<file path="config.mk">
export PLATFORM = asap7
export DESIGN_NAME = recursion_stack
export DESIGN_NICKNAME = d
export VERILOG_FILES = /design/src/rtl/rstack_pkg.sv /design/src/rtl/stack_ram.sv /design/src/rtl/recursion_stack.sv
export SDC_FILE = /design/constraint.sdc
export NUM_CORES = 1
export LEC_CHECK = 0
export ABC_AREA = 0
export BUFFER_PORTS_ARGS = -buffer_cell BUFx4_ASAP7_75t_R
export CORE_AREA = 3 3 33 33.2
export CORNER = TC
export DETAILED_ROUTE_END_ITERATION = 16
export DIE_AREA = 0 0 36 36.2
export PLACE_DENSITY = 0.61
export SLEW_MARGIN = 20
export SYNTH_ARGS = -nofsm -noshare
export SYNTH_HDL_FRONTEND = slang
export SYNTH_SLANG_ARGS = --single-unit
</file>
<file path="constraint.sdc">
# times in ps, capacitances in fF
create_clock -name clk -period 1070 [get_ports clk]
set_input_delay 267.5 -clock clk [delete_from_list [all_inputs] [get_ports clk]]
set_output_delay 267.5 -clock clk [all_outputs]
set_load 1 [all_outputs]
</file>
<file path="src/rtl/rstack_pkg.sv">
// ============================================================================
// Module      : rstack_pkg
// Description : Shared constants and helpers for the recursion stack.
// Revision    : 1.0 - initial release
// ============================================================================
`default_nettype none

package rstack_pkg;

  // Behaviour selected for a push that arrives while the stack is full.
  localparam int OVF_DROP = 0;
  localparam int OVF_WRAP = 1;

  // Width of a pointer that addresses every entry of a DEPTH-deep stack.
  function automatic int ptrWidth(input int depth);
    return (depth <= 2) ? 1 : $clog2(depth);
  endfunction

endpackage : rstack_pkg

`default_nettype wire

</file>
<file path="src/rtl/stack_ram.sv">
// ============================================================================
// Module      : stack_ram
// Description : DEPTH x DATA_W storage, synchronous write, asynchronous read.
// Revision    : 1.0 - initial release
// ============================================================================
`default_nettype none

module stack_ram
  import rstack_pkg::*;
#(
  parameter int DATA_W = 32,
  parameter int DEPTH  = 16,
  parameter int ADDR_W = ptrWidth(DEPTH)
) (
  input  logic              clk,
  input  logic              we,
  input  logic [ADDR_W-1:0] waddr,
  input  logic [DATA_W-1:0] wdata,
  input  logic [ADDR_W-1:0] raddr,
  output logic [DATA_W-1:0] rdata
);

  logic [DATA_W-1:0] r_mem [DEPTH];

  // Contents are deliberately left unreset; the owner masks stale data.
  always_ff @(posedge clk) begin
    if (we) begin
      r_mem[waddr] <= wdata;
    end
  end

  assign rdata = r_mem[raddr];

endmodule : stack_ram

`default_nettype wire

</file>
<file path="src/rtl/recursion_stack.sv">
// ============================================================================
// Module      : recursion_stack
// Description : Parametrised call/return LIFO with occupancy, status and
//               sticky error flags; overflow either drops or wraps.
// Revision    : 1.0 - initial release
// ============================================================================
`default_nettype none

module recursion_stack
  import rstack_pkg::*;
#(
  parameter int DATA_W   = 32,
  parameter int DEPTH    = 16,
  parameter int OVF_MODE = OVF_DROP
) (
  input  logic                         clk,
  input  logic                         rst,
  input  logic                         push,
  input  logic                         pop,
  input  logic                         flush,
  input  logic                         clear_err,
  input  logic [DATA_W-1:0]            din,
  output logic [DATA_W-1:0]            dout,
  output logic [ptrWidth(DEPTH):0]     count,
  output logic                         empty,
  output logic                         full,
  output logic                         overflow,
  output logic                         underflow
);

  localparam int c_ptrW = ptrWidth(DEPTH);
  localparam int c_cntW = c_ptrW + 1;
  localparam logic [c_cntW-1:0] c_fullCount = c_cntW'(DEPTH);
  localparam logic [c_cntW-1:0] c_oneCount  = c_cntW'(1);
  localparam logic [c_ptrW-1:0] c_onePtr    = c_ptrW'(1);
  localparam bit c_wrapEn = (OVF_MODE == OVF_WRAP);

  logic [c_ptrW-1:0] r_topPtr;
  logic [c_cntW-1:0] r_count;
  logic              r_overflow;
  logic              r_underflow;

  logic              w_isEmpty;
  logic              w_isFull;
  logic [c_ptrW-1:0] w_topInc;
  logic [c_ptrW-1:0] w_topDec;
  logic [c_ptrW-1:0] w_nextTop;
  logic [c_cntW-1:0] w_nextCount;
  logic              w_setOvf;
  logic              w_setUdf;
  logic              w_ramWe;
  logic [c_ptrW-1:0] w_ramWaddr;
  logic [DATA_W-1:0] w_ramRdata;

  assign w_isEmpty = (r_count == '0);
  assign w_isFull  = (r_count == c_fullCount);
  assign w_topInc  = r_topPtr + c_onePtr;
  assign w_topDec  = r_topPtr - c_onePtr;

  // Command decode. When full, top+1 is exactly the oldest slot, so a
  // wrapping push overwrites the oldest entry without a separate base pointer.
  always_comb begin
    w_ramWe     = 1'b0;
    w_ramWaddr  = w_topInc;
    w_nextTop   = r_topPtr;
    w_nextCount = r_count;
    w_setOvf    = 1'b0;
    w_setUdf    = 1'b0;
    if (flush) begin
      w_nextTop   = '0;
      w_nextCount = '0;
    end else begin
      unique case ({push, pop})
        2'b10: begin
          if (!w_isFull) begin
            w_ramWe     = 1'b1;
            w_nextTop   = w_topInc;
            w_nextCount = r_count + c_oneCount;
          end else begin
            w_setOvf = 1'b1;
            if (c_wrapEn) begin
              w_ramWe   = 1'b1;
              w_nextTop = w_topInc;
            end
          end
        end
        2'b01: begin
          if (!w_isEmpty) begin
            w_nextTop   = w_topDec;
            w_nextCount = r_count - c_oneCount;
          end else begin
            w_setUdf = 1'b1;
          end
        end
        2'b11: begin
          w_ramWe = 1'b1;
          if (w_isEmpty) begin
            w_setUdf    = 1'b1;
            w_nextTop   = w_topInc;
            w_nextCount = c_oneCount;
          end else begin
            w_ramWaddr = r_topPtr;
          end
        end
        default: begin
        end
      endcase
    end
  end

  always_ff @(posedge clk or posedge rst) begin
    if (rst) begin
      r_topPtr    <= '0;
      r_count     <= '0;
      r_overflow  <= 1'b0;
      r_underflow <= 1'b0;
    end else begin
      r_topPtr    <= w_nextTop;
      r_count     <= w_nextCount;
      // A fresh error outranks a simultaneous clear.
      r_overflow  <= w_setOvf | (r_overflow  & ~clear_err);
      r_underflow <= w_setUdf | (r_underflow & ~clear_err);
    end
  end

  stack_ram #(
    .DATA_W (DATA_W),
    .DEPTH  (DEPTH),
    .ADDR_W (c_ptrW)
  ) u_stackRam (
    .clk   (clk),
    .we    (w_ramWe),
    .waddr (w_ramWaddr),
    .wdata (din),
    .raddr (r_topPtr),
    .rdata (w_ramRdata)
  );

  assign dout      = w_isEmpty ? '0 : w_ramRdata;
  assign count     = r_count;
  assign empty     = w_isEmpty;
  assign full      = w_isFull;
  assign overflow  = r_overflow;
  assign underflow = r_underflow;

endmodule : recursion_stack

`default_nettype wire

</file>
<file path="asap7_excerpts/config.mk">
# Some lines of asap7/config.mk
# A value set with ?= is a default, which the design's own settings replace.
export DONT_USE_CELLS          = *x1p*_ASAP7* *xp*_ASAP7*
export DONT_USE_CELLS          += SDF* ICG*
export IO_PLACER_H             ?= M4
export IO_PLACER_V             ?= M5
export MIN_ROUTING_LAYER       ?= M2
export MIN_CLK_ROUTING_LAYER   ?= M4
export MAX_ROUTING_LAYER       ?= M7
</file>
<file path="asap7_excerpts/tech.lef">
# Some lines of asap7/lef/asap7_tech_1x_201209.lef
LAYER M2
  TYPE ROUTING ;
  DIRECTION HORIZONTAL ;
  WIDTH 0.018 ;
  PITCH 0.045 0.036 ;
END M2
LAYER M3
  TYPE ROUTING ;
  DIRECTION VERTICAL ;
  PITCH 0.036 ;
  WIDTH 0.018 ;
END M3
LAYER M4
  TYPE ROUTING ;
  DIRECTION HORIZONTAL ;
  PITCH 0.048 ;
  WIDTH 0.024 ;
END M4
LAYER M5
  TYPE ROUTING ;
  DIRECTION VERTICAL ;
  PITCH 0.048 ;
  WIDTH 0.024 ;
END M5
LAYER M6
  TYPE ROUTING ;
  DIRECTION HORIZONTAL ;
  PITCH 0.064 ;
  WIDTH 0.032 ;
END M6
LAYER M7
  TYPE ROUTING ;
  DIRECTION VERTICAL ;
  PITCH 0.064 ;
  WIDTH 0.032 ;
  TYPE ROUTING ;
  DIRECTION VERTICAL ;
END M7
# Some lines of asap7/lef/asap7sc7p5t_28_R_1x_220121a.lef
SITE asap7sc7p5t
  CLASS CORE ;
  SIZE 0.054 BY 0.270 ;
END asap7sc7p5t
</file>
<file path="asap7_excerpts/setRC.tcl">
# Some lines of asap7/setRC.tcl
# kohm/um and fF/um, for estimates until the routed wires are extracted.
set_layer_rc -layer M2 -resistance 4.62311E-02 -capacitance 1.84542E-01
set_layer_rc -layer M3 -resistance 3.63251E-02 -capacitance 1.53955E-01
set_layer_rc -layer M4 -resistance 2.03083E-02 -capacitance 1.89434E-01
set_layer_rc -layer M5 -resistance 1.93005E-02 -capacitance 1.71593E-01
set_layer_rc -layer M6 -resistance 1.18619E-02 -capacitance 1.76146E-01
set_layer_rc -layer M7 -resistance 1.25311E-02 -capacitance 1.47030E-01
set_wire_rc -signal -resistance 3.23151E-02 -capacitance 1.73323E-01
set_wire_rc -clock -resistance 5.13971E-02 -capacitance 1.44549E-01
</file>
<file path="asap7_excerpts/cells.lib">
/* Parts of the Liberty data used for synthesis and timing (excerpt, values as in the source).
   Cells: for some kinds of gate, the type with the most total area after synthesis (run 1). Some
   cells of the worst setup path after layout (run 1) are included. Delay tables are given for some
   arcs of that path. The other tables are samples, cut to their first index points. All files have
   the units and conditions of the first. Other cells, attributes and tables are omitted. */
/* asap7/lib/NLDM/asap7sc7p5t_AO_RVT_TT_nldm_211120.lib.gz */
library (asap7sc7p5t_AO_RVT_TT_nldm_211120) {
  delay_model : table_lookup;
  capacitive_load_unit (1,ff);
  leakage_power_unit : "1pW";
  time_unit : "1ps";
  voltage_unit : "1V";
  nom_temperature : 25;
  nom_voltage : 0.7;
  operating_conditions (PVT_0P7V_25C) {
    process : 1;
    temperature : 25;
    voltage : 0.7;
  }
  lu_table_template (delay_template_7x7_x1) {
    variable_1 : input_net_transition;
    variable_2 : total_output_net_capacitance;
  }
  cell (AOI21x1_ASAP7_75t_R) {
    area : 0.11664;
    pin (Y) {
      direction : output;
      function : "(!A1 * !B) + (!A2 * !B)";
      max_capacitance : 23.04;
      timing () {
        related_pin : "A2";
        timing_sense : negative_unate;
        timing_type : combinational;
        cell_rise (delay_template_7x7_x1) {
          index_1 ("5, 10, 20, 40, 80, 160, 320");
          index_2 ("0.36, 0.72, 1.44, 2.88, 5.76, 11.52, 23.04");
          values ( \
            "8.81627, 10.2534, 13.0825, 18.6841, 29.846, 52.1161, 96.6249", \
            "10.205, 11.6247, 14.4887, 20.0967, 31.2791, 53.5571, 98.0454", \
            "12.4691, 14.1163, 17.1697, 22.8172, 33.9947, 56.2696, 100.784", \
            "15.6743, 17.6764, 21.3561, 27.8388, 39.3208, 61.6117, 106.311", \
            "20.0445, 22.7222, 27.3163, 35.4464, 48.9634, 72.4076, 117.14", \
            "26.1347, 29.6034, 35.6474, 46.218, 63.007, 91.2883, 138.723", \
            "35.3782, 39.8761, 47.9934, 61.3944, 83.2175, 118.549, 175.997" \
          );
        }
      }
    }
    pin (A1) {
      direction : input;
      capacitance : 1.11252;
    }
    pin (A2) {
      direction : input;
      capacitance : 0.963289;
    }
    pin (B) {
      direction : input;
      capacitance : 1.13437;
    }
  }
}
/* asap7/lib/NLDM/asap7sc7p5t_INVBUF_RVT_TT_nldm_220122.lib.gz */
library (asap7sc7p5t_INVBUF_RVT_TT_nldm_211120) {
  lu_table_template (delay_template_7x7_x1) {
    variable_1 : input_net_transition;
    variable_2 : total_output_net_capacitance;
  }
  cell (BUFx2_ASAP7_75t_R) {
    area : 0.0729;
    leakage_power () {
      value : 136.426;
    }
    pin (Y) {
      direction : output;
      function : "A";
      max_capacitance : 92.16;
    }
    pin (A) {
      direction : input;
      capacitance : 0.534279;
    }
  }
  cell (BUFx4_ASAP7_75t_R) {
    area : 0.10206;
    pin (Y) {
      direction : output;
      function : "A";
      max_capacitance : 184.32;
      timing () {
        related_pin : "A";
        timing_sense : positive_unate;
        timing_type : combinational;
        cell_rise (delay_template_7x7_x1) {
          index_1 ("5, 10, 20, 40, 80, 160, 320");
          index_2 ("2.88, 5.76, 11.52, 23.04, 46.08, 92.16, 184.32");
          values ( \
            "23.7587, 27.5835, 34.109, 46.0553, 69.2477, 115.287, 207.132", \
            "25.4088, 29.4016, 35.8348, 47.7925, 71.0026, 117.017, 208.998", \
            "28.9771, 32.7854, 39.2986, 51.2578, 74.4463, 120.468, 212.361", \
            "35.6106, 39.4194, 45.9622, 57.8366, 80.9503, 126.823, 218.753", \
            "45.6689, 49.6695, 56.3117, 68.2579, 91.2404, 137.248, 229.125", \
            "59.2667, 63.6185, 70.3686, 82.6114, 105.562, 151.419, 242.973", \
            "76.7032, 81.6944, 89.2514, 101.57, 124.54, 170.265, 262.29" \
          );
        }
      }
    }
    pin (A) {
      direction : input;
      capacitance : 0.538751;
    }
  }
}
/* asap7/lib/NLDM/asap7sc7p5t_OA_RVT_TT_nldm_211120.lib.gz */
library (asap7sc7p5t_OA_RVT_TT_nldm_211120) {
  power_lut_template (power_template_7x7_x1) {
    variable_1 : input_transition_time;
    variable_2 : total_output_net_capacitance;
  }
  cell (OA21x2_ASAP7_75t_R) {
    area : 0.10206;
    leakage_power () {
      value : 177.822;
    }
    pin (Y) {
      direction : output;
      function : "(A1 * B) + (A2 * B)";
      max_capacitance : 92.16;
      internal_power () {
        related_pin : "B";
        when : "(!A1 * A2)";
        rise_power (power_template_7x7_x1) {
          index_1 ("5, 10");
          index_2 ("1.44, 2.88");
          values ( \
            "0.171632, 0.179926", \
            "0.167973, 0.176017" \
          );
        }
      }
    }
    pin (A1) {
      direction : input;
      capacitance : 0.554684;
    }
    pin (A2) {
      direction : input;
      capacitance : 0.584891;
    }
    pin (B) {
      direction : input;
      capacitance : 0.572654;
    }
  }
}
/* asap7/lib/NLDM/asap7sc7p5t_SEQ_RVT_TT_nldm_220123.lib */
library (asap7sc7p5t_SEQ_RVT_TT_nldm_220123) {
  power_lut_template (passive_power_template_7x1) {
    variable_1 : input_transition_time;
  }
  cell (DFFHQNx1_ASAP7_75t_R) {
    area : 0.2916;
    leakage_power () {
      value : 229.737;
    }
    pin (QN) {
      direction : output;
      function : "IQN";
      max_capacitance : 46.08;
    }
    pin (CLK) {
      direction : input;
      capacitance : 0.474736;
      internal_power () {
        when : "(!D * !QN)";
        fall_power (passive_power_template_7x1) {
          index_1 ("5, 10");
          values ( \
            "0.573837, 0.570405" \
          );
        }
      }
    }
    pin (D) {
      direction : input;
      capacitance : 0.558822;
    }
    ff (IQN,IQNN) {
      clocked_on : "CLK";
      next_state : "!D";
    }
  }
}
/* asap7/lib/NLDM/asap7sc7p5t_SIMPLE_RVT_TT_nldm_211120.lib.gz */
library (asap7sc7p5t_SIMPLE_RVT_TT_nldm_211120) {
  lu_table_template (delay_template_7x7_x1) {
    variable_1 : input_net_transition;
    variable_2 : total_output_net_capacitance;
  }
  cell (AND2x2_ASAP7_75t_R) {
    area : 0.08748;
    leakage_power () {
      value : 149.786;
    }
    pin (Y) {
      direction : output;
      function : "(A * B)";
      max_capacitance : 92.16;
    }
    pin (A) {
      direction : input;
      capacitance : 0.483326;
    }
    pin (B) {
      direction : input;
      capacitance : 0.526322;
    }
  }
  cell (NAND2x1_ASAP7_75t_R) {
    area : 0.08748;
    leakage_power () {
      value : 91.2355;
    }
    pin (Y) {
      direction : output;
      function : "(!A) + (!B)";
      max_capacitance : 46.08;
    }
    pin (A) {
      direction : input;
      capacitance : 0.990183;
    }
    pin (B) {
      direction : input;
      capacitance : 0.990331;
    }
  }
  cell (OR3x1_ASAP7_75t_R) {
    area : 0.08748;
    pin (Y) {
      direction : output;
      function : "(A) + (B) + (C)";
      max_capacitance : 46.08;
      timing () {
        related_pin : "B";
        timing_sense : positive_unate;
        timing_type : combinational;
        cell_fall (delay_template_7x7_x1) {
          index_1 ("5, 10, 20, 40, 80, 160, 320");
          index_2 ("0.72, 1.44, 2.88, 5.76, 11.52, 23.04, 46.08");
          values ( \
            "27.4302, 31.0292, 36.947, 47.2419, 66.3424, 103.807, 178.462", \
            "28.5706, 32.1562, 38.094, 48.3869, 67.5059, 104.964, 179.622", \
            "30.9661, 34.5532, 40.4876, 50.7821, 69.9154, 107.366, 182.025", \
            "35.4464, 39.0772, 45.0603, 55.3883, 74.5117, 111.955, 186.613", \
            "42.1911, 46.0072, 52.2006, 62.8343, 82.1971, 119.682, 194.327", \
            "52.2049, 56.285, 62.7755, 73.5906, 93.0974, 131.046, 205.641", \
            "67.7803, 72.1708, 79.2073, 90.3937, 110.074, 147.822, 223.104" \
          );
        }
      }
    }
    pin (A) {
      direction : input;
      capacitance : 0.591509;
    }
    pin (B) {
      direction : input;
      capacitance : 0.553062;
    }
    pin (C) {
      direction : input;
      capacitance : 0.553348;
    }
  }
}
</file>
Word level (Yosys, flattened, before mapping)
Memories as Yosys holds them, arrays and structs flattened. Index checks and enable logic that the tools add are counted.

Bits in registers: 11. RAM bits: 512. Input port bits: 38. Memories: 1.

Add/subtract/negate cells: 4. Equality and inequality tests: 7. Mux-type cells: 24. Bitwise logic cells: 5. Reductions and logical operators: 5.

Memory list: u_stackRam.r_mem (words 16, width 32, rd ports 1, clocked after memory_dff 0, write ports 1, line stack_ram.sv:23) `logic [DATA_W-1:0] r_mem [DEPTH];`.

Operator list (count): 32-bit 2-to-1 mux (1); 4-bit 2-to-1 mux (6); 5-bit 2-to-1 mux (4); 5-bit one-hot mux with 3 select lines (1); 4-bit one-hot mux with 3 select lines (1); 1-bit 2-to-1 mux (10); 3-bit != test, second input constant (3); 5-bit by 1-bit adder with 5-bit output, second input constant (1); 5-bit == test, second input constant (1); 5-bit logical NOT (1); 5-bit by 1-bit subtractor with 5-bit output, second input constant (1); 4-bit by 1-bit adder with 4-bit output, second input constant (1); 2-bit == test, second input constant (2); 4-bit AND reduction (1); 4-bit nonzero test (1); 4-bit by 1-bit subtractor with 4-bit output, second input constant (1); 3-bit AND reduction (1); 1-bit AND (2); 2-bit by 1-bit == test with 1-bit output, second input constant (1); 1-bit OR (2); 1-bit one-hot mux with 2 select lines (1); 2-bit OR reduction (1); 1-bit inverter (1).

Depth between registers and ports, before layout
Gate-level depths: netlist (run 1).

Depth in word-level cells: 6. Gate-level depth with buffers: 10. Mapped depth without buffers: 10.

By module
Synthesis (run 1) repeated with hierarchy kept, for this count alone.

Cell total of the unflattened synthesis: 2818. Area, all modules: 362.036 um^2.

By module, submodules not included: stack_ram (instances 1, cells each 2673, area an instance 344.963 um^2, seq. area each 149.299 um^2); recursion_stack (instances 1, cells each 145, area an instance 17.073 um^2, seq. area each 4.170 um^2).

Least setup slack after synthesis (run 1)
No wires, ideal clock.

Kind: register to output. From: register r_topPtr[1]. To: output port dout[14]. Data arrival time: 318.6 ps. Required time: 802.5 ps. Setup slack: 483.9 ps. Stages on the path, launching flop included: 10. Cell sequence: DFFASRHQNx1 > BUFx2 > BUFx2 > BUFx2 > BUFx2 > BUFx2 > OR3x1 > OA211x2 > OR3x1 > AOI21x1.

Cells in the longest elaborated chain, start to end: 2.

RTL lines: from (decl) (line recursion_stack.sv:38) `logic [c_ptrW-1:0] r_topPtr;`; from (signal assigned) (line recursion_stack.sv:118) `r_topPtr <= w_nextTop;`; memory read 16 x 32 bit; 32-bit 2-to-1 mux (line recursion_stack.sv:139) `assign dout = w_isEmpty ? '0 : w_ramRdata;`; to (decl) (line recursion_stack.sv:23) `output logic [DATA_W-1:0] dout,`.

Every way passes these cells.

Worst setup path in the final report (run 1)
From: register r_topPtr[1]. To: output port dout[12].

Same word-level chain as after synthesis.

The excerpt's cells in the synthesized netlist (run 1)
Cells by type: DFFHQNx1 (count 512, area of all instances 149.299 um^2); OA21x2 (count 698, area of all instances 71.238 um^2); NAND2x1 (count 525, area of all instances 45.927 um^2); BUFx2 (count 148, area of all instances 10.789 um^2); AND2x2 (count 120, area of all instances 10.498 um^2); OR3x1 (count 83, area of all instances 7.261 um^2); AOI21x1 (count 28, area of all instances 3.266 um^2); types not in the excerpt (28) (count 514, area of all instances 57.941 um^2); all cells (count 2628, area of all instances 356.219 um^2).

Slew, load and delay along the final worst setup path (run 1)
Loads are pin plus wire capacitance. Wire resistance can move a delay away from a plain table lookup.

Kind: register to output. Clock arrival at the launching flip-flop: 105.1 ps.

Arcs: DFFASRHQNx1 (arc CLK to QN, edges rise to rise, wire delay to the input 0.0 ps, slew at the input 18.5 ps, fanout 15, output load 13.62 fF, arc delay 115.2 ps); INVx4 (arc A to Y, edges rise to fall, wire delay to the input 2.6 ps, slew at the input 134.5 ps, fanout 52, output load 47.62 fF, arc delay 80.0 ps); BUFx10 (arc A to Y, edges fall to fall, wire delay to the input 12.3 ps, slew at the input 120.5 ps, fanout 94, output load 84.81 fF, arc delay 69.2 ps); OR3x1 (arc B to Y, edges fall to fall, wire delay to the input 33.1 ps, slew at the input 126.7 ps, fanout 1, output load 0.44 fF, arc delay 46.5 ps); OA211x2 (arc B to Y, edges fall to fall, wire delay to the input 0.0 ps, slew at the input 13.5 ps, fanout 1, output load 0.67 fF, arc delay 35.8 ps); OA21x2 (arc B to Y, edges fall to fall, wire delay to the input 0.1 ps, slew at the input 16.0 ps, fanout 1, output load 0.65 fF, arc delay 19.2 ps); OR3x1 (arc C to Y, edges fall to fall, wire delay to the input 0.1 ps, slew at the input 14.5 ps, fanout 1, output load 1.15 fF, arc delay 32.1 ps); AOI21x1 (arc A2 to Y, edges fall to rise, wire delay to the input 0.1 ps, slew at the input 17.8 ps, fanout 1, output load 2.83 fF, arc delay 21.7 ps); BUFx4 (arc A to Y, edges rise to rise, wire delay to the input 1.1 ps, slew at the input 60.6 ps, fanout 1, output load 1.55 fF, arc delay 38.9 ps).

Data arrival time: 613.4 ps. Required time: 802.5 ps. Setup slack: 189.1 ps.

==> results.md, run 1 <==
* Leak Pwr at between 0.3 and 0.4 µW
* Count leader, synth: OA21x2
* FF-to-FF setup slack at ~350 ps
* Critical path's largest stage delay at 115 ps
* Sw frac at 0.296
* Final non-filler cell area at 369 µm²
* FF-to-FF path depth at 10
* Layout cell share with drive strength beyond 1 at 0.439
* Psw at ~720 µW
* Kind of critical path: reg2out
* Crit path DAT at approximately 600 ps
* Yosys top cell area share at 0.419
* CP top delay family: buffers and inverters
* Post-DP Area at ~350 µm²
* Rows at 110
* DRC at 0
* Final hold viol count at 0
* Setup TNS Final at 0 ps
* # Post-CTS Setup Buffers at 0
* Yosys cell types at 35
* Crit start category: flop
* Die width at ~36 µm
* Synth Register Bits at 523
* HP Class: reg2reg
* Post-synthesis sequential area ratio at 0.431
* TritonCTS clock tree: built
* Flop pwr share at 0.434
* Nets at between 2000 and 3000
* Max Slew Vio Count at 0
* DP Worst Slack at roughly 320 ps
* Dominant cells by area after synthesis: DFFHQNx1, OA21x2, NAND2x1
* Hold depth at 2
* Status: completed
* Root buffer cell: BUFx8
* Slowest stage cell, crit path: DFFASRHQNx1
* Initial Util at 0.400
* Post-Route WL at between 8000 and 9000 µm
* TritonCTS Buffers at 29
* First-pass GRT wire length at 13000 µm
* Clk Latency, worst-skew pair at 105 ps
* Hpwl dp at 4930 µm
* Die area at 1300 µm²
* Fmax at 1140 MHz
* Placer Congestion at ~0.55
* Final worst-path cycle share at 0.823
* Yosys warns at 1
* Fin Clk Skew at 13.0 ps
* Clock network fraction of design power at 0.183
* Antenna-violating nets left at 0
* Crit path buf inv count at 3
* Cell count after synthesis at 2628
* Maximum VDD drop at 1990 µV
* Final min period at 881 ps
* Final WS setup at 189 ps
* Post-synth top area cell: DFFHQNx1
* Required @ worst endpoint at 803 ps
* Inst Count DP at around 2800
* Drt initial violations at 440
* Utilization after layout at 0.414
* Via Count at 24000
* CTS clk-pin slew, worst paths at around 18 ps
* Comb pwr share at 0.382
* CTS sink count at 523
* Avg WL per Cell at about 3.2 µm
* Pin count of the biggest net entering global routing at about 150
* Vias/cell at 8.44
* CP endpoint kind: primary output
* Vias in the first global route at 20800
* GRT Util Overall at 0.0788
* Finished Layout Cells at 2841
* Internal at 1700 µW
* H-tree Lvls at 1
* Relative slew slack at 0.216
* ANT cells at 0
* IO Count at 79
* Final setup fails at 0
* Async S/R FF share, synth at 0.0210
* Worst-path fanout max at between 90 and 100
* DR pass1 iterations at 4
* Hold_buf cts at 0
* Core area at 890 µm²
* Syn avg cell area at 0.136 µm²
* Synth Flop Type: DFFHQNx1
* PwrDens at 6560 nW/µm²
* Synth cell count leaders: OA21x2, NAND2x1, DFFHQNx1
* Max Buffers Root-to-Sink at 3
* Mapped Area at 356 µm²
* Die Ht at 36.2 µm
* Post-cts resize count at 0
* Unrepaired setup endpoints after global routing: no
* Slew of the pin with the lowest slew margin at 251 ps
* Critical path depth at 8
* GRT overflow at 0
* Cell Chain, Critical Path: INVx4 > BUFx10 > OR3x1 > OA211x2 > OA21x2 > OR3x1 > AOI21x1 > BUFx4
* Number of max-cap violations at 0
* Port bufs at 78
* Most frequent CP cell: OR3x1
* Syn-to-layout area delta at 3.51%
cells in the final DEF, fill, tap and decap left out, types with 15 or more instances in the layout:
| master | count |
|---|---|
| OAI21x1 | 32 |
| OR3x1 | 83 |
| AO221x1 | 15 |
| OA211x2 | 73 |
| DFFHQNx1 | 512 |
| AO21x1 | 115 |
| BUFx16f | 30 |
| BUFx3 | 27 |
| BUFx4 | 78 |
| OR2x2 | 18 |
| INVx1 | 36 |
| OA21x2 | 698 |
| NAND2x1 | 525 |
| OA22x2 | 21 |
| NOR2x1 | 20 |
| AND2x2 | 120 |
| OR5x1 | 16 |
| AOI21x1 | 28 |
kinds of logic (layout without fill, tap and decap cells):
family,Yosys count,count (layout),share of synthesized area
adder cells (fa/ha/maj),2,2,0.00115
XOR/XNOR,12,12,0.00548
buffers and inverters,289,216,0.0698
flip-flops,523,523,0.431
AO/OA/AOI/OAI,994,994,0.292
other,1,11,0.000123
AND/OR/NAND/NOR,807,807,0.201
worst paths after layout:
check / start / end
max: r_topPtr[1]$_DFFE_PP0P_ / dout[12]
min in group asynchronous: rst / count[1]$_DFFE_PP0P_
min reg2reg: u_stackRam.r_mem[12][0]$_DFFE_PP_ / u_stackRam.r_mem[12][0]$_DFFE_PP_
min: u_stackRam.r_mem[12][0]$_DFFE_PP_ / u_stackRam.r_mem[12][0]$_DFFE_PP_
max reg2reg: r_topPtr[1]$_DFFE_PP0P_ / u_stackRam.r_mem[4][10]$_DFFE_PP_
max in group asynchronous: rst / r_topPtr[3]$_DFFE_PP0P_
area by class of cell:
cell class | count | area (µm²)
tie | 11 | 0.481
tap | 276 | 8.05
inverter | 42 | 1.95
multi-input combinational | 1815 | 178
sequential | 523 | 153
clock buffer | 47 | 11.9
timing repair buffer | 124 | 14.3
clock inverter | 3 | 0.685
fill | 4092 | 521
layer usage:
metal / wire length, µm / track usage
M2: 3750 / 0.195
M3: 4140 / 0.155
M4: 781 / 0.0150
M5: 286 / 0.0157
M6: 0 / 0
M7: 0 / 0
registers in the layout (all words and copies together) (netlist names):
register,cells
r_topPtr,4
count,5
u_stackRam.r_mem,512
overflow,1
underflow,1
tightest hold or removal path, delay by kind of cell, from the launching register on:
kind	cells	cell delay (ps)
DFF	1	53
AOI/OAI and AO/OA	1	16
and+or+nand+nor	1	10
through the flow:
stage | total power, µW | hold slack [ps]
global route | 2490 | 64.9
global placement | 1980 | 64.2
detailed placement | 1990 | 63.9
CTS | 2420 | 64.5
finish | 2420 | 64.3
floorplan | 1850 | 62.8
power by group through the flow:
stage          Combinational (µW)  Clock (µW)  Sequential [µW]
2_1_floorplan                 788           0             1060
3_3_place_gp                  911           0             1070
3_5_place_dp                  915           0             1070
4_1_cts                       920         446             1050
5_1_grt                       968         462             1060
6_report                      924         443             1050
Note: power is estimated with default switching activity, not from simulation.
==> run 2: changes to the inputs <==
--- a/config.mk
+++ b/config.mk
@@ -11,7 +11,7 @@
 export CORNER = TC
 export DETAILED_ROUTE_END_ITERATION = 16
 export DIE_AREA = 0 0 36 36.2
-export PLACE_DENSITY = 0.61
+export PLACE_DENSITY = 0.63
 export SLEW_MARGIN = 20
 export SYNTH_ARGS = -nofsm -noshare
 export SYNTH_HDL_FRONTEND = slang
==> constraint.sdc (replaced) <==
# times in ps, capacitances in fF
create_clock -name clk -period 760 [get_ports clk]
set_input_delay 190 -clock clk [delete_from_list [all_inputs] [get_ports clk]]
set_output_delay 190 -clock clk [all_outputs]
set_load 1 [all_outputs]
==> run 2 against run 1 <==
Net effect: setup slack got worse by 170 ps; die area is the same; clock-buffer cell count down 1; cell area down 0.27%; highest routed layer unchanged.
==> results.md, run 2 (synthesized netlist as in run 1, its figures left out) <==
* Commonest cells after routing, fill and taps aside: OA21x2, NAND2x1, DFFHQNx1
* Avg WL per Cell at between 3 and 4 µm
* Vias in the first global route at 20700
* Crit start category: flop
* CTS sink count at 523
* Maximum VDD drop at 3190 µV
* Worst-path fanout max at 122
* Total power at approximately 3400 µW
* TritonCTS clock tree: built
* M4 GRT Util at 0.0168
* # Post-CTS Setup Buffers at 0
* Nets at 2588
* Max reg flops at 512
* Port bufs at approximately 80
* Post-Route WL at 8740 µm
* Inst Count DP at around 2800
* Max Slew Vio Count at 0
* Final worst-path cycle share at 0.970
* CTS clk-pin slew, worst paths at 18 ps
* Leak Pwr at 0.362 µW
* Status: completed
* Hold_buf cts at 0
* DR pass1 iterations at 4
* Root buffer cell: BUFx8
* GRT Util Overall at 0.0770
* TritonCTS Buffers at 29
* Commonest non-fill, non-tap cell in the layout: OA21x2
* Syn-to-layout area delta at 3.23%
* Fin Clk Skew at 9.83 ps
* Global Route M3 Usage at 0.152
* H-tree Lvls at 1
* Hpwl dp at around 4900 µm
* Post-cts resize count at 0
* Required @ worst endpoint at 570 ps
* Die Ht at approximately 36 µm
* Core area at 890 µm²
* PwrDens at 9190 nW/µm²
* Relative slew slack at 0.285
* Placer Congestion at 0.554
* ANT cells at 0
* Kind of critical path: reg2out
* Layout fillers at 4108
* GRT Max-Usage Layer: M2
* DRC at 0
* Via Count at approximately 24000
* Largest reg by FF count: u_stackRam.r_mem
* Fmax at 1360 MHz
* Pin count of the biggest net entering global routing at 123
* Vias/cell at between 8 and 9
* Unrepaired setup endpoints after global routing: no
* Antenna-violating nets left at 0
* Die area at 1300 µm²
* HP Class: reg2reg
* Final min period at around 740 ps
* Clk Latency, worst-skew pair at 101 ps
* CP endpoint kind: primary output
* Max Buffers Root-to-Sink at 3
* Crit path DAT at 547 ps
* Initial Util at 0.400
* Number of max-cap violations at 0
* GR Layer Usage M2 at 0.190
* Rows at 110
* Slew of the pin with the lowest slew margin at about 230 ps
* IO Count at between 70 and 80
* Die width at 36 µm
* Final setup fails at 0
* Layout cell share with drive strength beyond 1 at 0.440
* FF+latch area at 153 µm²
* GRT overflow at 0
* Finished Layout Cells at 2845
* Final hold viol count at 0
* First-pass GRT wire length at ~13000 µm
* Multi-input logic area at about 180 µm²
* Drt initial violations at 439
* Setup TNS Final at 0 ps
[run 2: changes by cell type in the layout (fill, tap and decap cells not counted), sizes merged]
| cell | previous run | this run |
|---|---|---|
| INV | 44 | 47 |
| BUF | 171 | 172 |
[run 2: area by class of cell]
| class | count | area share |
|---|---|---|
| inverter | 42 | 0.00531 |
| sequential | 523 | 0.417 |
| timing repair buffer | 126 | 0.0367 |
| multi-input combinational | 1815 | 0.484 |
| clock inverter | 6 | 0.00222 |
| tap | 276 | 0.0219 |
| tie | 11 | 0.00131 |
| clock buffer | 46 | 0.0316 |
[run 2: stage by stage]
step | setup slack [ps] | hold WS [ps] | instance area (µm²) | util
global placement | 142 | 64.1 | 355 | 0.399
CTS | 25.4 | 64.3 | 367 | 0.413
global route | 5.25 | 65.8 | 368 | 0.413
finish | 22.6 | 64.3 | 368 | 0.413
detailed placement | 138 | 64.0 | 355 | 0.399
floorplan | 251 | 62.8 | 357 | -
[run 2: layer usage]
layer | vias to the layer above | routed length [µm]
M5 | 0 | 245
M7 | - | 0
M2 | 13800 | 3620
M6 | 0 | 0
M3 | 1344 | 4070
M4 | 106 | 813
M1 | 8738 | -
[run 2: worst paths after layout]
check,startpoint,to,slack [ps],depth (start not counted)
worst min-delay path,u_stackRam.r_mem[5][24]$_DFFE_PP_,u_stackRam.r_mem[5][24]$_DFFE_PP_,64,2
worst min register to register,u_stackRam.r_mem[5][24]$_DFFE_PP_,u_stackRam.r_mem[5][24]$_DFFE_PP_,64,2
min in group asynchronous,rst,count[1]$_DFFE_PP0P_,119,2
worst max-delay path,r_topPtr[1]$_DFFE_PP0P_,dout[4],23,8
max in group asynchronous,rst,r_topPtr[0]$_DFFE_PP0P_,612,2
worst max register to register,count[2]$_DFFE_PP0P_,u_stackRam.r_mem[1][27]$_DFFE_PP_,145,9
[run 2: power by group]
group | internal (µW) | switching, µW | total (µW) | leakage, µW
logic | 762 | 525 | 1290 | 0.230
clock network | 322 | 292 | 614 | 0.0186
registers | 1300 | 180 | 1480 | 0.113
[run 2: worst max-delay path: stages, from the launching register on]
cell and delay [ps]:
DFFASRHQNx1 77, BUFx10 55, NAND2x1 71, BUFx3 56
NOR2x1 20, OR4x1 38, OA211x2 36, OA21x2 29
BUFx4 28
==> run 3: changes to the inputs <==
--- a/config.mk
+++ b/config.mk
@@ -9,9 +9,11 @@
 export BUFFER_PORTS_ARGS = -buffer_cell BUFx4_ASAP7_75t_R
 export CORE_AREA = 3 3 33 33.2
 export CORNER = TC
+export CTS_BUF_LIST = BUFx16f_ASAP7_75t_R
 export DETAILED_ROUTE_END_ITERATION = 16
 export DIE_AREA = 0 0 36 36.2
 export PLACE_DENSITY = 0.63
+export REMOVE_ABC_BUFFERS = 1
 export SLEW_MARGIN = 20
 export SYNTH_ARGS = -nofsm -noshare
 export SYNTH_HDL_FRONTEND = slang
==> run 3 against run 2 <==
Net effect: wire length down 5.8%; power shrank 0.52%; setup slack better by 24 ps; clock skew is 0.27 ps higher; critical path type unchanged; clock power down 1%.
==> results.md, run 3 (synthesized netlist as in run 1, its figures left out) <==
* Status: completed
* Syn-to-layout area delta at 3.13%
* Inst Count DP at 2797
* DP Worst Slack at 166 ps
* PwrDens at 9150 nW/µm²
* Relative slew slack at 0.220
* Maximum VDD drop at 3680 µV
* Cell Chain, Critical Path: INVx4 > BUFx10 > AO21x1 > OR2x2 > OA211x2 > OR3x1 > AOI21x1 > BUFx4
* Critical Path End: dout[8]
* Fmax at 1400 MHz
* Post-Route WL at 8240 µm
* Hold Crit Start: u_stackRam.r_mem[8][21]$_DFFE_PP_
* Placer Congestion at 0.547
* Die width at 36 µm
* Critical path depth at 8
* Leak Pwr at 0.361 µW
* R2R Path End: u_stackRam.r_mem[4][10]$_DFFE_PP_
* Die Ht at 36.2 µm
* Post-cts resize count at 0
* H-tree Lvls at 1
* Crit start category: flop
* Max Buffers Root-to-Sink at 3
* DRC at 0
* Critical path's largest stage delay at approximately 89 ps
* Vias/cell at roughly 8.3
* Initial Util at 0.400
* HP Class: reg2reg
* Worst-path fanout max at 71
* Hpwl dp at 4610 µm
* Rows at 110
* Drt initial violations at 459
* TritonCTS clock tree: built
* Comb pwr share at 0.380
* Root buffer cell: BUFx16f
* Via Count at 23600
* Commonest non-fill, non-tap cell in the layout: OA21x2
* Avg WL per Cell at 2.89 µm
* Layout cell share with drive strength beyond 1 at 0.440
* Slew of the pin with the lowest slew margin at 250 ps
* Required @ worst endpoint at between 500 and 600 ps
* Final WS setup at 47.1 ps
* Fin Clk Skew at roughly 10 ps
* Sw frac at 0.296
* Psw at slightly below 1000 µW
* CP endpoint kind: primary output
* Slowest stage cell, crit path: DFFASRHQNx1
* TritonCTS Buffers at 29
* FF-to-FF setup slack at 174 ps
* DR pass1 iterations at 4
* GRT overflow at 0
* CTS sink count at around 520
* Final worst-path cycle share at 0.938
* FF-to-FF path depth at 8
* Crit path buf inv count at 3
* First-pass GRT wire length at 12300 µm
* Flop pwr share at 0.440
* Port bufs at a little under 80
* Number of max-cap violations at 0
* Die area at 1300 µm²
* Largest reg by FF count: u_stackRam.r_mem
* Reg2reg start: r_topPtr[1]$_DFFE_PP0P_
* Core area at 890 µm²
* Unrepaired setup endpoints after global routing: no
* Kind of critical path: reg2out
* CTS clk-pin slew, worst paths at 18 ps
* Final hold viol count at 0
* Pin count of the biggest net entering global routing at about 110
* Commonest cells after routing, fill and taps aside: OA21x2, NAND2x1, DFFHQNx1
* Clock network fraction of design power at 0.180
* Final setup fails at 0
* Clk Latency, worst-skew pair at 83 ps
* Crit path DAT at 523 ps
* Internal at 2370 µW
* Max Slew Vio Count at 0
* GRT Util Overall at 0.0727
* Layout fillers at 4091
* ANT cells at 0
* Final min period at roughly 710 ps
* Total power at 3360 µW
* Worst Setup SP: r_topPtr[1]$_DFFE_PP0P_
* Max reg flops at 512
* Setup TNS Final at 0 ps
* Nets at around 2600
* CP top delay family: buffers and inverters
* Antenna-violating nets left at 0
* Hold_buf cts at 0
* Finished Layout Cells at approximately 2900
* Vias in the first global route at 20900
* # Post-CTS Setup Buffers at 0
* IO Count at 79
## run 3: stage by stage
step           utilization  hold slack, ps  area (µm²)
2_1_floorplan            -            63.0         334
3_3_place_gp         0.399            64.2         355
3_5_place_dp         0.399            64.0         355
6_report             0.413            64.1         367
4_1_cts              0.413            64.4         367
5_1_grt              0.413            65.7         367
## run 3: power by group through the flow
stage	Combinational [µW]	Clock, µW	Sequential, µW
2_1_floorplan	1050	0	1520
3_3_place_gp	1270	0	1510
3_5_place_dp	1280	0	1510
4_1_cts	1290	608	1480
5_1_grt	1340	631	1490
6_report	1280	605	1480
## run 3: layout make-up
cell class	instances	area, µm²	share of cell area
multi-input cells	1815	178	0.484
flip-flops and latches	523	153	0.418
repair buffers	130	13.4	0.0364
clock buffers	33	10.6	0.0288
well taps	276	8.05	0.0219
inverters	42	1.95	0.00532
clock inverters	20	1.62	0.00441
tie cells	11	0.481	0.00131
## run 3: worst min path at each step
stage               depth (start not counted)  slack, ps                                 end
floorplan                                   2         63  u_stackRam.r_mem[10][18]$_DFFE_PP_
global placement                            2         64   u_stackRam.r_mem[9][16]$_DFFE_PP_
detailed placement                          2         64   u_stackRam.r_mem[5][15]$_DFFE_PP_
CTS                                         2         64   u_stackRam.r_mem[5][10]$_DFFE_PP_
global route                                2         66    u_stackRam.r_mem[5][1]$_DFFE_PP_
finish                                      2         64   u_stackRam.r_mem[8][21]$_DFFE_PP_
## run 3: worst reg2reg max path: stages (launching register included)
cell and delay [ps]:
DFFASRHQNx1 89, BUFx6f 78, NOR2x1 89, OA31x2 54, XNOR2x2 33, OR5x1 89
BUFx10 62, NAND2x1 51, OA21x2 25
## run 3: routing by layer
layer | track usage | vias up | routed length (µm)
M7 | 0 | - | 0
M6 | 0 | 0 | 0
M5 | 0.00956 | 2 | 157
M4 | 0.0122 | 89 | 704
M3 | 0.145 | 1230 | 3820
M2 | 0.184 | 13600 | 3550
M1 | - | 8747 | -
